==> config.mk <==
export PLATFORM = asap7
export DESIGN_NAME = alu4_driver
export DESIGN_NICKNAME = d
export VERILOG_FILES = /design/src/rtl/alu4_driver.sv
export SDC_FILE = /design/constraint.sdc
export NUM_CORES = 1
export LEC_CHECK = 0
export ABC_AREA = 1
export BUFFER_PORTS_ARGS = -buffer_cell BUFx2_ASAP7_75t_R
export CELL_PAD_IN_SITES_DETAIL_PLACEMENT = 1
export CELL_PAD_IN_SITES_GLOBAL_PLACEMENT = 2
export CORE_MARGIN = 1.2
export CORE_UTILIZATION = 36
export CORNER = WC
export DETAILED_ROUTE_END_ITERATION = 16
export PLACE_DENSITY = 0.87
export SYNTH_ARGS = -nofsm -noshare
export SYNTH_HDL_FRONTEND = slang
export SYNTH_SLANG_ARGS = --single-unit
==> constraint.sdc <==
# times in ps, capacitances in fF
create_clock -name clk -period 692 [get_ports clk]
set_clock_uncertainty 5 [all_clocks]
set_input_delay 69.2 -clock clk [delete_from_list [all_inputs] [get_ports clk]]
set_output_delay 69.2 -clock clk [all_outputs]
set_load 1 [all_outputs]
==> src/rtl/alu4_driver.sv <==
// Request/response driver for an external combinational 4-bit ALU.
// Registers operands, captures ALU results, keeps an accumulator and a saturating overflow count.
module alu4_driver (
    input  logic       clk,
    input  logic       rst_n,
    input  logic       req_valid,
    output logic       req_ready,
    input  logic [3:0] req_a,
    input  logic [3:0] req_b,
    input  logic [2:0] req_op,
    input  logic       req_acc,
    output logic [3:0] alu_a,
    output logic [3:0] alu_b,
    output logic [2:0] alu_op,
    input  logic [3:0] alu_result,
    input  logic       alu_carry,
    input  logic       alu_overflow,
    input  logic       alu_zero,
    output logic       rsp_valid,
    input  logic       rsp_ready,
    output logic [3:0] rsp_result,
    output logic       rsp_carry,
    output logic       rsp_overflow,
    output logic       rsp_zero,
    output logic [3:0] acc,
    output logic [7:0] ovf_count
);

    localparam logic [2:0] OP_ADD = 3'b000;
    localparam logic [2:0] OP_SUB = 3'b001;
    localparam logic [2:0] OP_XOR = 3'b101;

    typedef enum logic [1:0] {
        IDLE = 2'd0,
        EXEC = 2'd1,
        RESP = 2'd2
    } state_e;

    state_e     state_q, state_d;
    logic [3:0] alu_a_q, alu_a_d;
    logic [3:0] alu_b_q, alu_b_d;
    logic [2:0] alu_op_q, alu_op_d;
    logic [3:0] rsp_result_q, rsp_result_d;
    logic       rsp_carry_q, rsp_carry_d;
    logic       rsp_overflow_q, rsp_overflow_d;
    logic       rsp_zero_q, rsp_zero_d;
    logic [3:0] acc_q, acc_d;
    logic [7:0] ovf_count_q, ovf_count_d;

    // NOTE: every register uses <= so all of them update together from pre-edge values.
    always_ff @(posedge clk or negedge rst_n) begin
        if (!rst_n) begin
            state_q        <= IDLE;
            alu_a_q        <= '0;
            alu_b_q        <= '0;
            alu_op_q       <= '0;
            rsp_result_q   <= '0;
            rsp_carry_q    <= 1'b0;
            rsp_overflow_q <= 1'b0;
            rsp_zero_q     <= 1'b0;
            acc_q          <= '0;
            ovf_count_q    <= '0;
        end else begin
            state_q        <= state_d;
            alu_a_q        <= alu_a_d;
            alu_b_q        <= alu_b_d;
            alu_op_q       <= alu_op_d;
            rsp_result_q   <= rsp_result_d;
            rsp_carry_q    <= rsp_carry_d;
            rsp_overflow_q <= rsp_overflow_d;
            rsp_zero_q     <= rsp_zero_d;
            acc_q          <= acc_d;
            ovf_count_q    <= ovf_count_d;
        end
    end

    always_comb begin
        // NOTE: hold-current defaults first, so no path through the case leaves a value unassigned (no latches).
        state_d        = state_q;
        alu_a_d        = alu_a_q;
        alu_b_d        = alu_b_q;
        alu_op_d       = alu_op_q;
        rsp_result_d   = rsp_result_q;
        rsp_carry_d    = rsp_carry_q;
        rsp_overflow_d = rsp_overflow_q;
        rsp_zero_d     = rsp_zero_q;
        acc_d          = acc_q;
        ovf_count_d    = ovf_count_q;

        unique case (state_q)
            IDLE: begin
                if (req_valid) begin
                    alu_a_d  = req_acc ? acc_q : req_a;
                    alu_b_d  = req_b;
                    alu_op_d = req_op;
                    state_d  = EXEC;
                end
            end
            EXEC: begin
                rsp_result_d   = alu_result;
                rsp_carry_d    = alu_carry;
                rsp_overflow_d = alu_overflow;
                rsp_zero_d     = alu_zero;
                // Compare ops produce a flag, not a value worth accumulating.
                if (alu_op_q <= OP_XOR) begin
                    acc_d = alu_result;
                end
                if (alu_overflow && (alu_op_q == OP_ADD || alu_op_q == OP_SUB)
                    && ovf_count_q != 8'hFF) begin
                    ovf_count_d = ovf_count_q + 8'd1;
                end
                state_d = RESP;
            end
            RESP: begin
                if (rsp_ready) begin
                    state_d = IDLE;
                end
            end
            default: state_d = IDLE;
        endcase
    end

    assign req_ready    = (state_q == IDLE);
    assign rsp_valid    = (state_q == RESP);
    assign alu_a        = alu_a_q;
    assign alu_b        = alu_b_q;
    assign alu_op       = alu_op_q;
    assign rsp_result   = rsp_result_q;
    assign rsp_carry    = rsp_carry_q;
    assign rsp_overflow = rsp_overflow_q;
    assign rsp_zero     = rsp_zero_q;
    assign acc          = acc_q;
    assign ovf_count    = ovf_count_q;

endmodule
# Word level (Yosys, flattened, before mapping)
# Index checks and enable logic that the tools add are counted.
[op_classes]
add_sub_neg = 1
magnitude_cmp = 1
n_eq_ne = 6
n_mux = 4
reduce_logical = 9
[ops]
columns = ["cell", "count"]
rows = [
  ["adder 8 x 1 -> 8 bit, second input constant", 1],
  ["!= test 8 bit, second input constant", 1],
  ["AND reduction 2 bit", 4],
  ["case mux 2 bit (3 select lines)", 1],
  ["2-to-1 mux 2 bit", 2],
  ["2-to-1 mux 4 bit", 1],
  ["== test 3 x 1 -> 1 bit, second input constant", 1],
  ["less-or-equal comparator 3 bit, second input constant", 1],
  ["zero test 3 bit", 1],
  ["== test 2 x 1 -> 1 bit, second input constant", 1],
  ["== test 2 bit, second input constant", 1],
  ["logical AND 1 bit", 2],
  ["zero test 2 bit", 1],
  ["!= test 2 x 1 -> 1 bit, second input constant", 1],
  ["!= test 2 bit, second input constant", 1],
  ["logical OR 1 bit", 1],
]
[word_totals]
register_bits = 32
inputBits = 23
out_inout_bits = 32
wordCells = 31

# Depth between registers and ports, before layout
# Gate-level depths: netlist (run 1).
[depth]
depth_word = 5
depth_mapped = 7
depth_no_buf = 7

# Worst setup path before layout (run 1)
# Ideal clock, no wire load.
[synth_path]
path_kind = "reg-to-reg"
startpoint = "register state_q[1]"
endpoint = "register ovf_count_q[0], in the netlist ovf_count[0]"
setup_ps = 37.3
t_arrival_ps = 284.4
t_required_ps = 649.7
slack_ps = 365.3
path_stages_with_launch = 6
n_path_buf = 0
synth_period_minus_slack_ps = 326.7
path_cell_list = "DFFASRHQNx1 > NAND2x2 > INVx3 > NAND2x2 > NOR2x2 > XOR2x1"
[synth_between]
elab_chain_len = 2
[synth_lines]
columns = ["item", "line_no", "source"]
rows = [
  ["from (decl)", "39", "state_e state_q, state_d;"],
  ["from (signal assigned)", "64", "state_q <= state_d;"],
  ["== test 2 x 1 -> 1 bit", "90", "unique case (state_q)"],
  ["AND reduction 2 bit (no source line)", "-", ""],
  ["to (signal assigned)", "73", "ovf_count_q <= ovf_count_d;"],
  ["to (decl)", "48", "logic [7:0] ovf_count_q, ovf_count_d;"],
]
# Every way passes these cells.
# A chain may end at the register's enable or synchronous reset.

# Final worst setup path (run 1)
[layout_path]
startpoint = "register state_q[1]"
endpoint = "register alu_a_q[1], in the netlist alu_a[1]"
[layout_between]
elab_chain_len = 2
[layout_lines]
columns = ["item", "line_no", "source"]
rows = [
  ["zero test 2 bit", "90", ""],
  ["AND reduction 2 bit (no source line)", "-", ""],
  ["to (signal assigned)", "65", "alu_a_q <= alu_a_d;"],
  ["to (decl)", "40", "logic [3:0] alu_a_q, alu_a_d;"],
]
# Every way passes these cells.

==> results of run 1 <==
==> final cells by class <==
type                       instances  area [µm²]  area share [%]
clock buffer                       8      0.6853           2.192
tap                               58       1.691           5.410
multi-input combinational         95       9.564           30.60
timing repair buffer              54       3.937           12.59
inverter                          40       1.852           5.924
sequential                        32       12.13           38.81
tie                               32       1.400           4.478
==> layout by cell type, fill, tap and decap left out, drive strengths merged <==
cell type	n
XOR2	5
INV	40
AND3	4
BUF	62
DFFASRHQN	32
TIEHI	32
AO21	29
AOI21	4
NOR2	34
OAI21	8
NAND2	6
NOR3	1
AND4	1
NAND3	1
AND2	2
==> logic make-up after synthesis <==
group / share of synthesized area (%)
simple gates: 19.92
other cells: 0.1816
flops: 50.36
buf+inv: 9.746
xor+xnor: 3.390
compound gates: 16.40
==> per-stage QoR <==
stage | setup WS (ps) | total power, µW | utilization (%)
final | 260.2 | 187.9 | 49.29
after global routing | 242.7 | 197.4 | 49.29
after CTS | 261.0 | 190.7 | 49.29
after detailed placement | 268.9 | 165.6 | 48.21
after global placement | 272.9 | 164.3 | 48.21
after floorplan | 365.3 | 138.6 | -
==> worst max-delay path by stage <==
| stage | slack [ps] | startpoint | end |
|---|---|---|---|
| 3_5_place_dp | 269 | state_q[1] | alu_a[1] |
| 2_1_floorplan | 365 | state_q[1] | ovf_count[0] |
| 4_1_cts | 261 | state_q[1] | alu_a[1] |
| 6_report | 260 | state_q[1] | alu_a[1] |
| 3_3_place_gp | 273 | state_q[1] | alu_a[2] |
| 5_1_grt | 243 | state_q[1] | alu_a[1] |
==> routing by layer <==
metal / track usage (%) / part of all wire, % / vias to the layer above / wire length [µm]
M1: - / - / 662 / -
M2: 11.61 / 39 / 879 / 192
M3: 10.80 / 46 / 84 / 224
M4: 2.542 / 8.2 / 33 / 40
M5: 2.748 / 6.1 / 0 / 30
M6: 0 / 0 / 0 / 0
M7: 0 / 0 / - / 0
==> flip-flops by register name, indices dropped and copies added (netlist names) <==
| register | cells |
|---|---|
| alu_op | 3 |
| rsp_overflow | 1 |
| ovf_count | 8 |
| rsp_carry | 1 |
| rsp_zero | 1 |
| acc | 4 |
| alu_b | 4 |
| rsp_result | 4 |
| alu_a | 4 |
| state_q | 2 |
==> worst max-delay path, stage by stage, from the launching register on <==
cell and delay (ps):
DFFASRHQNx1_ASAP7_75t_R 130, AND3x1_ASAP7_75t_R 140, INVx2_ASAP7_75t_R 70, NOR2x1_ASAP7_75t_R 26
AO21x1_ASAP7_75t_R 27
==> report_power, final <==
group          internal [µW]  switching [µW]
clock network           11.7            13.5
logic                   41.1            45.0
registers               64.8            11.5
==> qor.json, run 1 <==
{
  "status": "finished, final reports clean",
  "h_tree_depth": 2,
  "gpl.final_weighted_congestion": 0.5146,
  "cts_tree": "built",
  "ff2ff_path_depth": 4,
  "most_frequent_cell_after_synthesis": "INVx1_ASAP7_75t_R",
  "startpoint_type": "flop",
  "finalMaxSlewViolations": 0,
  "final_design_area_no_fill_um2": 31.26,
  "synth_top_cell_by_area": "DFFASRHQNx1_ASAP7_75t_R",
  "drt_wl_total_um": 488,
  "syn_avg_cell_area_um2": 0.1392,
  "layout-area-overhead-vs-synth_pct": 29.78,
  "cts_hold_buf": 0,
  "crit-reg2reg-capture": "alu_a[1]",
  "number_of_register_bits_inferred_by_synthesis": 32,
  "clock_root_buffer": "BUFx2_ASAP7_75t_R",
  "seq_area_frac_synth_pct": 50.36,
  "numPortBuffers": 54,
  "tritoncts_num_sinks": 32,
  "post-place-cells": 311,
  "worst_margin_slew_ps": 216.4,
  "final_layout_size_suffix_gt1_share_pct": 30.27,
  "endpoint_with_the_worst_hold_slack": "alu_b[3]",
  "chipHeight_um": 10.58,
  "num_rows": 29,
  "grt_setup_unrepaired": "false",
  "grt_overflow": 0,
  "finalHoldWorstSlack_ps": 12.22,
  "max-clock-path-buffers": 2,
  "finish.cell_count_without_fillers": 319,
  "post_synth_inst_count": 173,
  "setup-tns-final_ps": 0,
  "fmax_ghz": 2.316,
  "regToRegStartpoint": "state_q[1]",
  "setup_viol_count_final": 0,
  "cts_repair_resize_count": 0,
  "reg2reg_setup_slack_ps": 260,
  "ir_worst_vdd_uv": 1212,
  "remaining_antenna_violation_count": 0,
  "globalRouteTotalUtil_pct": 5.646,
  "post-cts-setup-buffer-count": 0,
  "number_of_global_route_vias_before_repair": 1722,
  "yosys-top-cells-area": "DFFASRHQNx1_ASAP7_75t_R (50%), NOR2x1_ASAP7_75t_R (11%), AO21x1_ASAP7_75t_R (10%)",
  "ys_warn_count": 1,
  "power_per_cell_area_nw_per_um2": 6010,
  "num-fill-cells": 466,
  "layout_worst_path_cycle_share_pct": 62.40,
  "drv_cap": 0,
  "leakage_power_summed_over_all_cells_uw": 0.2813,
  "dpl-instance-area_um2": 30.57,
  "drt_iter0_drc": 41,
  "cp-end-kind": "flop",
  "initial_utilization_pct": 37.98,
  "ys_top_cells_by_count": "INVx1_ASAP7_75t_R (36), DFFASRHQNx1_ASAP7_75t_R (32), NOR2x1_ASAP7_75t_R (31), AO21x1_ASAP7_75t_R (28), OAI21x1_ASAP7_75t_R (8)",
  "slew_headroom_pct": 32.38,
  "yosys.area.top_type_share_pct": 50.36,
  "viasPerCell": 5.197,
  "drcViolationCount": 0,
  "whs_path_depth": 2,
  "total_i_o_pin_count": 55,
  "timing.hold.worst.start": "req_b[3]",
  "critical_path_arrival_ps": 473,
  "post-dp-hpwl_um": 391.6,
  "final_nets": 283,
  "grt_pass1_wl_um": 792,
  "vias": 1658,
  "post-route-min-period_ps": 431.8,
  "timing.final.hold_violations": 0,
  "clk_latency_ps": 75,
  "die_ar_um2": 111.9,
  "yosysUniqueCellTypes": 24,
  "timing.hold.worst.class": "primary input to flop",
  "worst_ep_required_time_ps": 733,
  "core_region_area_um2": 63.42,
  "num_antenna_cells": 0,
  "die_wd_um": 10.58,
  "grt_start_max_net_pins": 33,
  "cts_inserted_buffers": 5,
  "netlist_area_um2": 24.09,
  "synth_flop_cell": "DFFASRHQNx1_ASAP7_75t_R",
  "async_reset_ff_share_pct": 100.0,
  "detailedRoute.firstPassIterationCount": 2,
  "clk_transition_reported_paths_ps": 47,
  "route.detailed.wl_per_inst_um": 1.530,
  "worst-path-max-fanout": 16,
  "worst-setup-path-type": "flop to flop"
}
(Power assumes the default switching activity.)
==> inputs of run 2 (changes only) <==
- CORE_UTILIZATION: 36 -> 30
- PLACE_DENSITY: 0.87 -> 0.78
- clock period: 692 -> 380 ps (I/O delays scaled with it)
==> qor.json, run 2 (same netlist as run 1, synthesis figures left out) <==
{
  "critPathSlowestCell": "DFFASRHQNx1_ASAP7_75t_R",
  "setup-tns-final": {"value": 0, "unit": "ps", "change": "unchanged"},
  "vias": {"value": 1760, "change": "+6.2%"},
  "post-cts-setup-buffer-count": {"value": 0, "change": "unchanged"},
  "m3_wirelength": {"value": 219, "unit": "µm", "change": "-2.2%"},
  "slew_headroom": {"value": 33.27, "unit": "%", "change": "+0.89 points"},
  "clk_latency": {"value": 77, "unit": "ps", "change": "+2 ps"},
  "grt_start_max_net_pins": {"value": 33, "change": "unchanged"},
  "grt_setup_unrepaired": "false",
  "largest_register_ffs": {"value": 8, "change": "unchanged"},
  "finalHoldWorstSlack": {"value": 8.323, "unit": "ps", "change": "-3.898 ps"},
  "cts_tree": "built",
  "ir_worst_vdd": {"value": 2005, "unit": "µV", "change": "+65%"},
  "drcViolationCount": {"value": 0, "change": "unchanged"},
  "post-dp-hpwl": {"value": 395.5, "unit": "µm", "change": "+1.0%"},
  "finish.cell_count_without_fillers": {"value": 347, "change": "+8.8%"},
  "clk_transition_reported_paths": {"value": 52, "unit": "ps", "change": "+5 ps"},
  "cts_inserted_buffers": {"value": 5, "change": "unchanged"},
  "layout_commonest_cell": "BUFx2_ASAP7_75t_R",
  "finalMaxSlewViolations": {"value": 0, "change": "unchanged"},
  "commonest_cells_after_routing_fill_and_taps_aside": "BUFx2_ASAP7_75t_R (81), INVx1_ASAP7_75t_R (36), DFFASRHQNx1_ASAP7_75t_R (32), TIEHIx1_ASAP7_75t_R (32), NOR2x1_ASAP7_75t_R (31)",
  "clock_root_buffer": "BUFx2_ASAP7_75t_R",
  "crit_path_max_incr_delay": {"value": 121, "unit": "ps", "change": "-19 ps"},
  "final_nets": {"value": 305, "change": "+7.8%"},
  "path_common_cell": "INVx3_ASAP7_75t_R",
  "cp-end-kind": "flop",
  "h_tree_depth": {"value": 2, "change": "unchanged"},
  "route.detailed.wl_per_inst": {"value": 1.450, "unit": "µm", "change": "-5.2%"},
  "core_region_area": {"value": 76.98, "unit": "µm²", "change": "+21%"},
  "critical_path_arrival": {"value": 384, "unit": "ps", "change": "-89 ps"},
  "status": "finished, final reports clean",
  "total_i_o_pin_count": {"value": 55, "change": "unchanged"},
  "routed-wl-m4": {"value": 50, "unit": "µm", "change": "+25%"},
  "max-clock-path-buffers": {"value": 2, "change": "unchanged"},
  "worst_margin_slew": {"value": 213.5, "unit": "ps", "change": "-2.857 ps"},
  "viasPerCell": {"value": 5.072, "change": "-2.4%"},
  "remaining_antenna_violation_count": {"value": 0, "change": "unchanged"},
  "timing.hold.worst.class": "primary input to flop",
  "num_antenna_cells": {"value": 0, "change": "unchanged"},
  "detailedRoute.firstPassIterationCount": {"value": 2, "change": "unchanged"},
  "highest_layer": "M5",
  "post-route-min-period": {"value": 342.4, "unit": "ps", "change": "-89.46 ps"},
  "worst_ep_required_time": {"value": 422, "unit": "ps", "change": "-311 ps"},
  "initial_utilization": {"value": 31.29, "unit": "%", "change": "-6.7 points"},
  "drv_cap": {"value": 0, "change": "unchanged"},
  "grt_pass1_wl": {"value": 825, "unit": "µm", "change": "+4.2%"},
  "number_of_global_route_vias_before_repair": {"value": 1845, "change": "+7.1%"},
  "layout_worst_path_cycle_share": {"value": 90.10, "unit": "%", "change": "+28 points"},
  "die_wd": {"value": 11.36, "unit": "µm", "change": "+7.4%"},
  "chipHeight": {"value": 11.36, "unit": "µm", "change": "+7.4%"},
  "grt_overflow": {"value": 0, "change": "unchanged"},
  "final_layout_size_suffix_gt1_share": {"value": 35.69, "unit": "%", "change": "+5.4 points"},
  "wirelength_m2": {"value": 202, "unit": "µm", "change": "+5.2%"},
  "numPortBuffers": {"value": 54, "change": "unchanged"},
  "timing.final.hold_violations": {"value": 0, "change": "unchanged"},
  "die_ar": {"value": 129.1, "unit": "µm²", "change": "+15%"},
  "power_per_cell_area": {"value": 10580, "unit": "nW/µm²", "change": "+76%"},
  "fmax": {"value": 2.921, "unit": "GHz", "change": "+26%"},
  "globalRouteTotalUtil": {"value": 5.095, "unit": "%", "change": "-0.55 points"},
  "worst-path-max-fanout": {"value": 5, "change": "-11"},
  "drt_wl_total": {"value": 503, "unit": "µm", "change": "+3.1%"},
  "worst-setup-path-type": "flop to flop",
  "startpoint_type": "flop",
  "tritoncts_num_sinks": {"value": 32, "change": "unchanged"},
  "leakage_power_summed_over_all_cells": {"value": 0.3055, "unit": "µW", "change": "+8.6%"},
  "setup_viol_count_final": {"value": 0, "change": "unchanged"},
  "gpl.final_weighted_congestion": {"value": 0.5205, "change": "+1.1%"},
  "layout-area-overhead-vs-synth_pct": 37.35,
  "drt_iter0_drc": {"value": 36, "change": "-12%"},
  "critical_path.cell_chain": "INVx3 -> NAND2x2 -> INVx3 -> NAND2x2 -> NOR2x2 -> INVx3 -> OAI21x1",
  "num_rows": {"value": 32, "change": "+10%"},
  "post-place-cells": {"value": 321, "change": "+3.2%"}
}
## run 2: cell types whose count changed in the layout (fill, tap and decap cells not counted), sizes merged
cell  before  now
BUF       62   83
INV       40   41
## run 2: through the flow
step | setup slack (ps) | area [µm²] | util [%] | total power, µW
detailed placement | 41.63 | 31.06 | 40.34 | 304.3
CTS | 34.12 | 33.01 | 42.88 | 355.2
global placement | 50.16 | 31.06 | 40.34 | 303.2
global route | 20.90 | 33.08 | 42.97 | 368.5
floorplan | 53.27 | 25.44 | - | 252.2
finish | 37.62 | 33.08 | 42.97 | 349.9
## run 2: metal layers
| layer | GRT usage (%) | up-vias |
|---|---|---|
| M1 | - | 706 |
| M2 | 10.89 | 939 |
| M3 | 9.381 | 84 |
| M4 | 2.635 | 31 |
| M5 | 2.235 | 0 |
| M6 | 0 | 0 |
| M7 | 0 | - |
## run 2: repair_timing
item	4_1_cts	5_1_grt
hold endpoints to repair	42	1
hold buffers	17	1
resized for setup	0	0
## run 2: layout make-up
type	instances	area (µm²)
Fill cell	550	43.90
Tie cell	32	1.400
Timing Repair Buffer	76	5.555
Inverter	40	1.852
Clock inverter	1	0.07290
Clock buffer	7	0.6415
Multi-Input combinational cell	95	9.564
Sequential cell	32	12.13
Tap cell	64	1.866
## run 2: final timing paths
kind	startpoint	to	slack, ps	cells past startpoint
setup / recovery	state_q[0]	ovf_count[5]	38	7
min in group asynchronous	rst_n	alu_op[2]	10	2
hold / removal	rsp_ready	state_q[1]	8	4
hold reg to reg	rsp_result[2]	rsp_result[2]	96	2
setup reg to reg	state_q[0]	ovf_count[5]	38	7
max in group asynchronous	rst_n	rsp_carry	306	2
## run 2: power breakdown
| group | total [µW] | leakage, µW | switching (µW) | internal (µW) |
|---|---|---|---|---|
| clock | 49.1 | 0.0110 | 27.1 | 22.0 |
| sequential | 139 | 0.0711 | 20.9 | 118 |
| combinational | 162 | 0.223 | 83.1 | 78.6 |
| total | 350 | 0.305 | 131 | 218 |
## run 2: worst max-delay path: cells and delay by family (launching register included)
family,cells,cell delay (ps)
flip-flops,1,121
AO/OA/AOI/OAI,1,22
buffers and inverters,3,76
AND/OR/NAND/NOR,3,87
==> inputs of run 3 (changes only) <==
- CORE_MARGIN: 1.2 -> 1
==> qor.json, run 3 (same netlist as run 1, synthesis figures left out) <==
{
  "status": "finished, final reports clean",
  "core_region_area": {"value": 76.98, "unit": "µm²", "change": "unchanged"},
  "fmax": {"value": 2.864, "unit": "GHz", "change": "-1.9%"},
  "grt_setup_unrepaired": "false",
  "critical_path.cell_chain": "NAND2x2 -> INVx3 -> NAND2x2 -> NOR2x2 -> INVx3 -> OAI21x1",
  "drv_cap": {"value": 0, "change": "unchanged"},
  "globalRouteTotalUtil": {"value": 5.414, "unit": "%", "change": "+0.32 points"},
  "num_rows": {"value": 32, "change": "unchanged"},
  "final_layout_size_suffix_gt1_share": {"value": 35.00, "unit": "%", "change": "-0.69 points"},
  "commonest_cells_after_routing_fill_and_taps_aside": "BUFx2_ASAP7_75t_R (77), INVx1_ASAP7_75t_R (36), DFFASRHQNx1_ASAP7_75t_R (32), TIEHIx1_ASAP7_75t_R (32), NOR2x1_ASAP7_75t_R (31)",
  "slew_headroom": {"value": 30.19, "unit": "%", "change": "-3.1 points"},
  "number_of_global_route_vias_before_repair": {"value": 1787, "change": "-3.1%"},
  "final_nets": {"value": 302, "change": "-0.98%"},
  "final_util": {"value": 42.99, "unit": "%", "change": "about the same"},
  "gpl.final_weighted_congestion": {"value": 0.5232, "change": "+0.52%"},
  "critical_path_arrival": {"value": 414, "unit": "ps", "change": "+30 ps"},
  "grt_start_max_net_pins": {"value": 33, "change": "unchanged"},
  "num-fill-cells": {"value": 541, "change": "-1.6%"},
  "area_occupied_by_registers": {"value": 12.13, "unit": "µm²", "change": "unchanged"},
  "initial_utilization": {"value": 31.29, "unit": "%", "change": "unchanged"},
  "clk_transition_reported_paths": {"value": 48, "unit": "ps", "change": "-3 ps"},
  "endpoint_with_the_worst_hold_slack": "state_q[1]",
  "finalMaxSlewViolations": {"value": 0, "change": "unchanged"},
  "grt_overflow": {"value": 0, "change": "unchanged"},
  "cts_repair_resize_count": {"value": 0, "change": "unchanged"},
  "drt_wl_total": {"value": 505, "unit": "µm", "change": "+0.40%"},
  "worst_margin_slew": {"value": 223.4, "unit": "ps", "change": "+9.876 ps"},
  "total_i_o_pin_count": {"value": 55, "change": "unchanged"},
  "layout_worst_path_cycle_share": {"value": 91.88, "unit": "%", "change": "+1.8 points"},
  "area_taken_by_multi_input_logic_gates": {"value": 9.564, "unit": "µm²", "change": "unchanged"},
  "post-dp-hpwl": {"value": 388.4, "unit": "µm", "change": "-1.8%"},
  "viasPerCell": {"value": 5.038, "change": "-0.68%"},
  "setup_viol_count_final": {"value": 0, "change": "unchanged"},
  "startpoint_type": "flop",
  "crit_path_max_incr_delay": {"value": 135, "unit": "ps", "change": "+14 ps"},
  "crit-reg2reg-capture": "ovf_count[4]",
  "grt_pass1_wl": {"value": 820, "unit": "µm", "change": "-0.61%"},
  "drcViolationCount": {"value": 0, "change": "unchanged"},
  "tritoncts_num_sinks": {"value": 32, "change": "unchanged"},
  "layout_commonest_cell": "BUFx2_ASAP7_75t_R",
  "reg2reg_setup_slack": {"value": 31, "unit": "ps", "change": "-7 ps"},
  "post-route-min-period": {"value": 349.1, "unit": "ps", "change": "+6.774 ps"},
  "h_tree_depth": {"value": 2, "change": "unchanged"},
  "die_wd": {"value": 10.96, "unit": "µm", "change": "-3.5%"},
  "numPortBuffers": {"value": 54, "change": "unchanged"},
  "detailedRoute.firstPassIterationCount": {"value": 2, "change": "unchanged"},
  "cts_tree": "built",
  "worst_ep_required_time": {"value": 445, "unit": "ps", "change": "+23 ps"},
  "whs_path_depth": {"value": 4, "change": "unchanged"},
  "power_per_cell_area": {"value": 10930, "unit": "nW/µm²", "change": "+3.3%"},
  "timing.final.hold_violations": {"value": 0, "change": "unchanged"},
  "largest_register_ffs": {"value": 8, "change": "unchanged"},
  "clock_root_buffer": "BUFx2_ASAP7_75t_R",
  "vias": {"value": 1733, "change": "-1.5%"},
  "remaining_antenna_violation_count": {"value": 0, "change": "unchanged"},
  "cts_inserted_buffers": {"value": 5, "change": "unchanged"},
  "worst-setup-path-type": "flop to flop",
  "dpl-instance-area": {"value": 31.06, "unit": "µm²", "change": "unchanged"},
  "layout-area-overhead-vs-synth": {"value": 37.41, "unit": "%", "change": "about the same"},
  "timing.hold.worst.start": "rsp_ready",
  "worst-path-max-fanout": {"value": 6, "change": "+1"},
  "max-clock-path-buffers": {"value": 2, "change": "unchanged"},
  "chipHeight": {"value": 10.96, "unit": "µm", "change": "-3.5%"},
  "num_antenna_cells": {"value": 0, "change": "unchanged"},
  "drt_iter0_drc": {"value": 24, "change": "-33%"},
  "leakage_power_summed_over_all_cells": {"value": 0.3082, "unit": "µW", "change": "+0.89%"},
  "final_design_area_no_fill": {"value": 33.10, "unit": "µm²", "change": "about the same"},
  "critPathSlowestCell": "DFFASRHQNx1_ASAP7_75t_R",
  "ir_worst_vdd": {"value": 2107, "unit": "µV", "change": "+5.1%"},
  "cp-end-kind": "flop",
  "regToRegStartpoint": "state_q[1]",
  "ff2ff_path_depth": {"value": 6, "change": "-1"},
  "die_ar": {"value": 120.1, "unit": "µm²", "change": "-6.9%"},
  "timing.hold.worst.class": "primary input to flop",
  "setup-tns-final": {"value": 0, "unit": "ps", "change": "unchanged"},
  "route.detailed.wl_per_inst": {"value": 1.468, "unit": "µm", "change": "+1.3%"},
  "clk_latency": {"value": 76, "unit": "ps", "change": "about the same"}
}
## run 3: layout make-up
cell class              count  share of cell area, %
clock buffers               8                  2.863
multi-input cells          95                  28.90
well taps                  64                  5.639
repair buffers             73                  16.12
inverters                  40                  5.595
flip-flops and latches     32                  36.65
tie cells                  32                  4.229
## run 3: repair_timing
item | 4_1_cts | 5_1_grt
setup buffers | 0 | 0
hold endpoints to repair | 42 | 4
endpoints found under the setup margin | 0 | 0
hold buffers | 11 | 4
## run 3: per-layer routing
| metal | track usage [%] | up-vias | routed length, µm |
|---|---|---|---|
| M1 | - | 700 | - |
| M2 | 11.81 | 913 | 211 |
| M3 | 9.913 | 87 | 227 |
| M4 | 2.193 | 33 | 35 |
| M5 | 2.830 | 0 | 31 |
| M6 | 0 | 0 | 0 |
| M7 | 0 | - | 0 |
## run 3: worst max-delay path by stage
stage	from	to	slack (ps)	cells past startpoint
after detailed placement	state_q[1]	ovf_count[0]	35	5
after CTS	state_q[1]	ovf_count[2]	29	6
final	state_q[1]	ovf_count[4]	31	6
after floorplan	state_q[1]	ovf_count[0]	53	5
after global routing	state_q[1]	ovf_count[4]	17	6
after global placement	state_q[1]	ovf_count[0]	42	5
## run 3: per-stage QoR
step                std cells  total power, µW  setup slack [ps]  hold WS, ps
global placement          321            303.0             41.60        69.17
CTS                       340            366.3             29.32        2.929
detailed placement        321            304.2             35.27        69.57
finish                    344            361.6             30.85        6.214
global route              344            379.9             17.13       0.9368
floorplan                 204            252.2             53.27        4.752
## run 3: critical path: cells and delay by family, from the launching register on
| family | cells | cell delay, ps |
|---|---|---|
| and+or+nand+nor | 3 | 135 |
| DFF | 1 | 135 |
| AOI/OAI and AO/OA | 1 | 17 |
| buffers and inverters | 2 | 49 |
## run 3: power by group
group | switching [µW] | internal [µW]
sequential | 20.8 | 118
clock | 26.5 | 34.6
combinational | 83.4 | 78.3
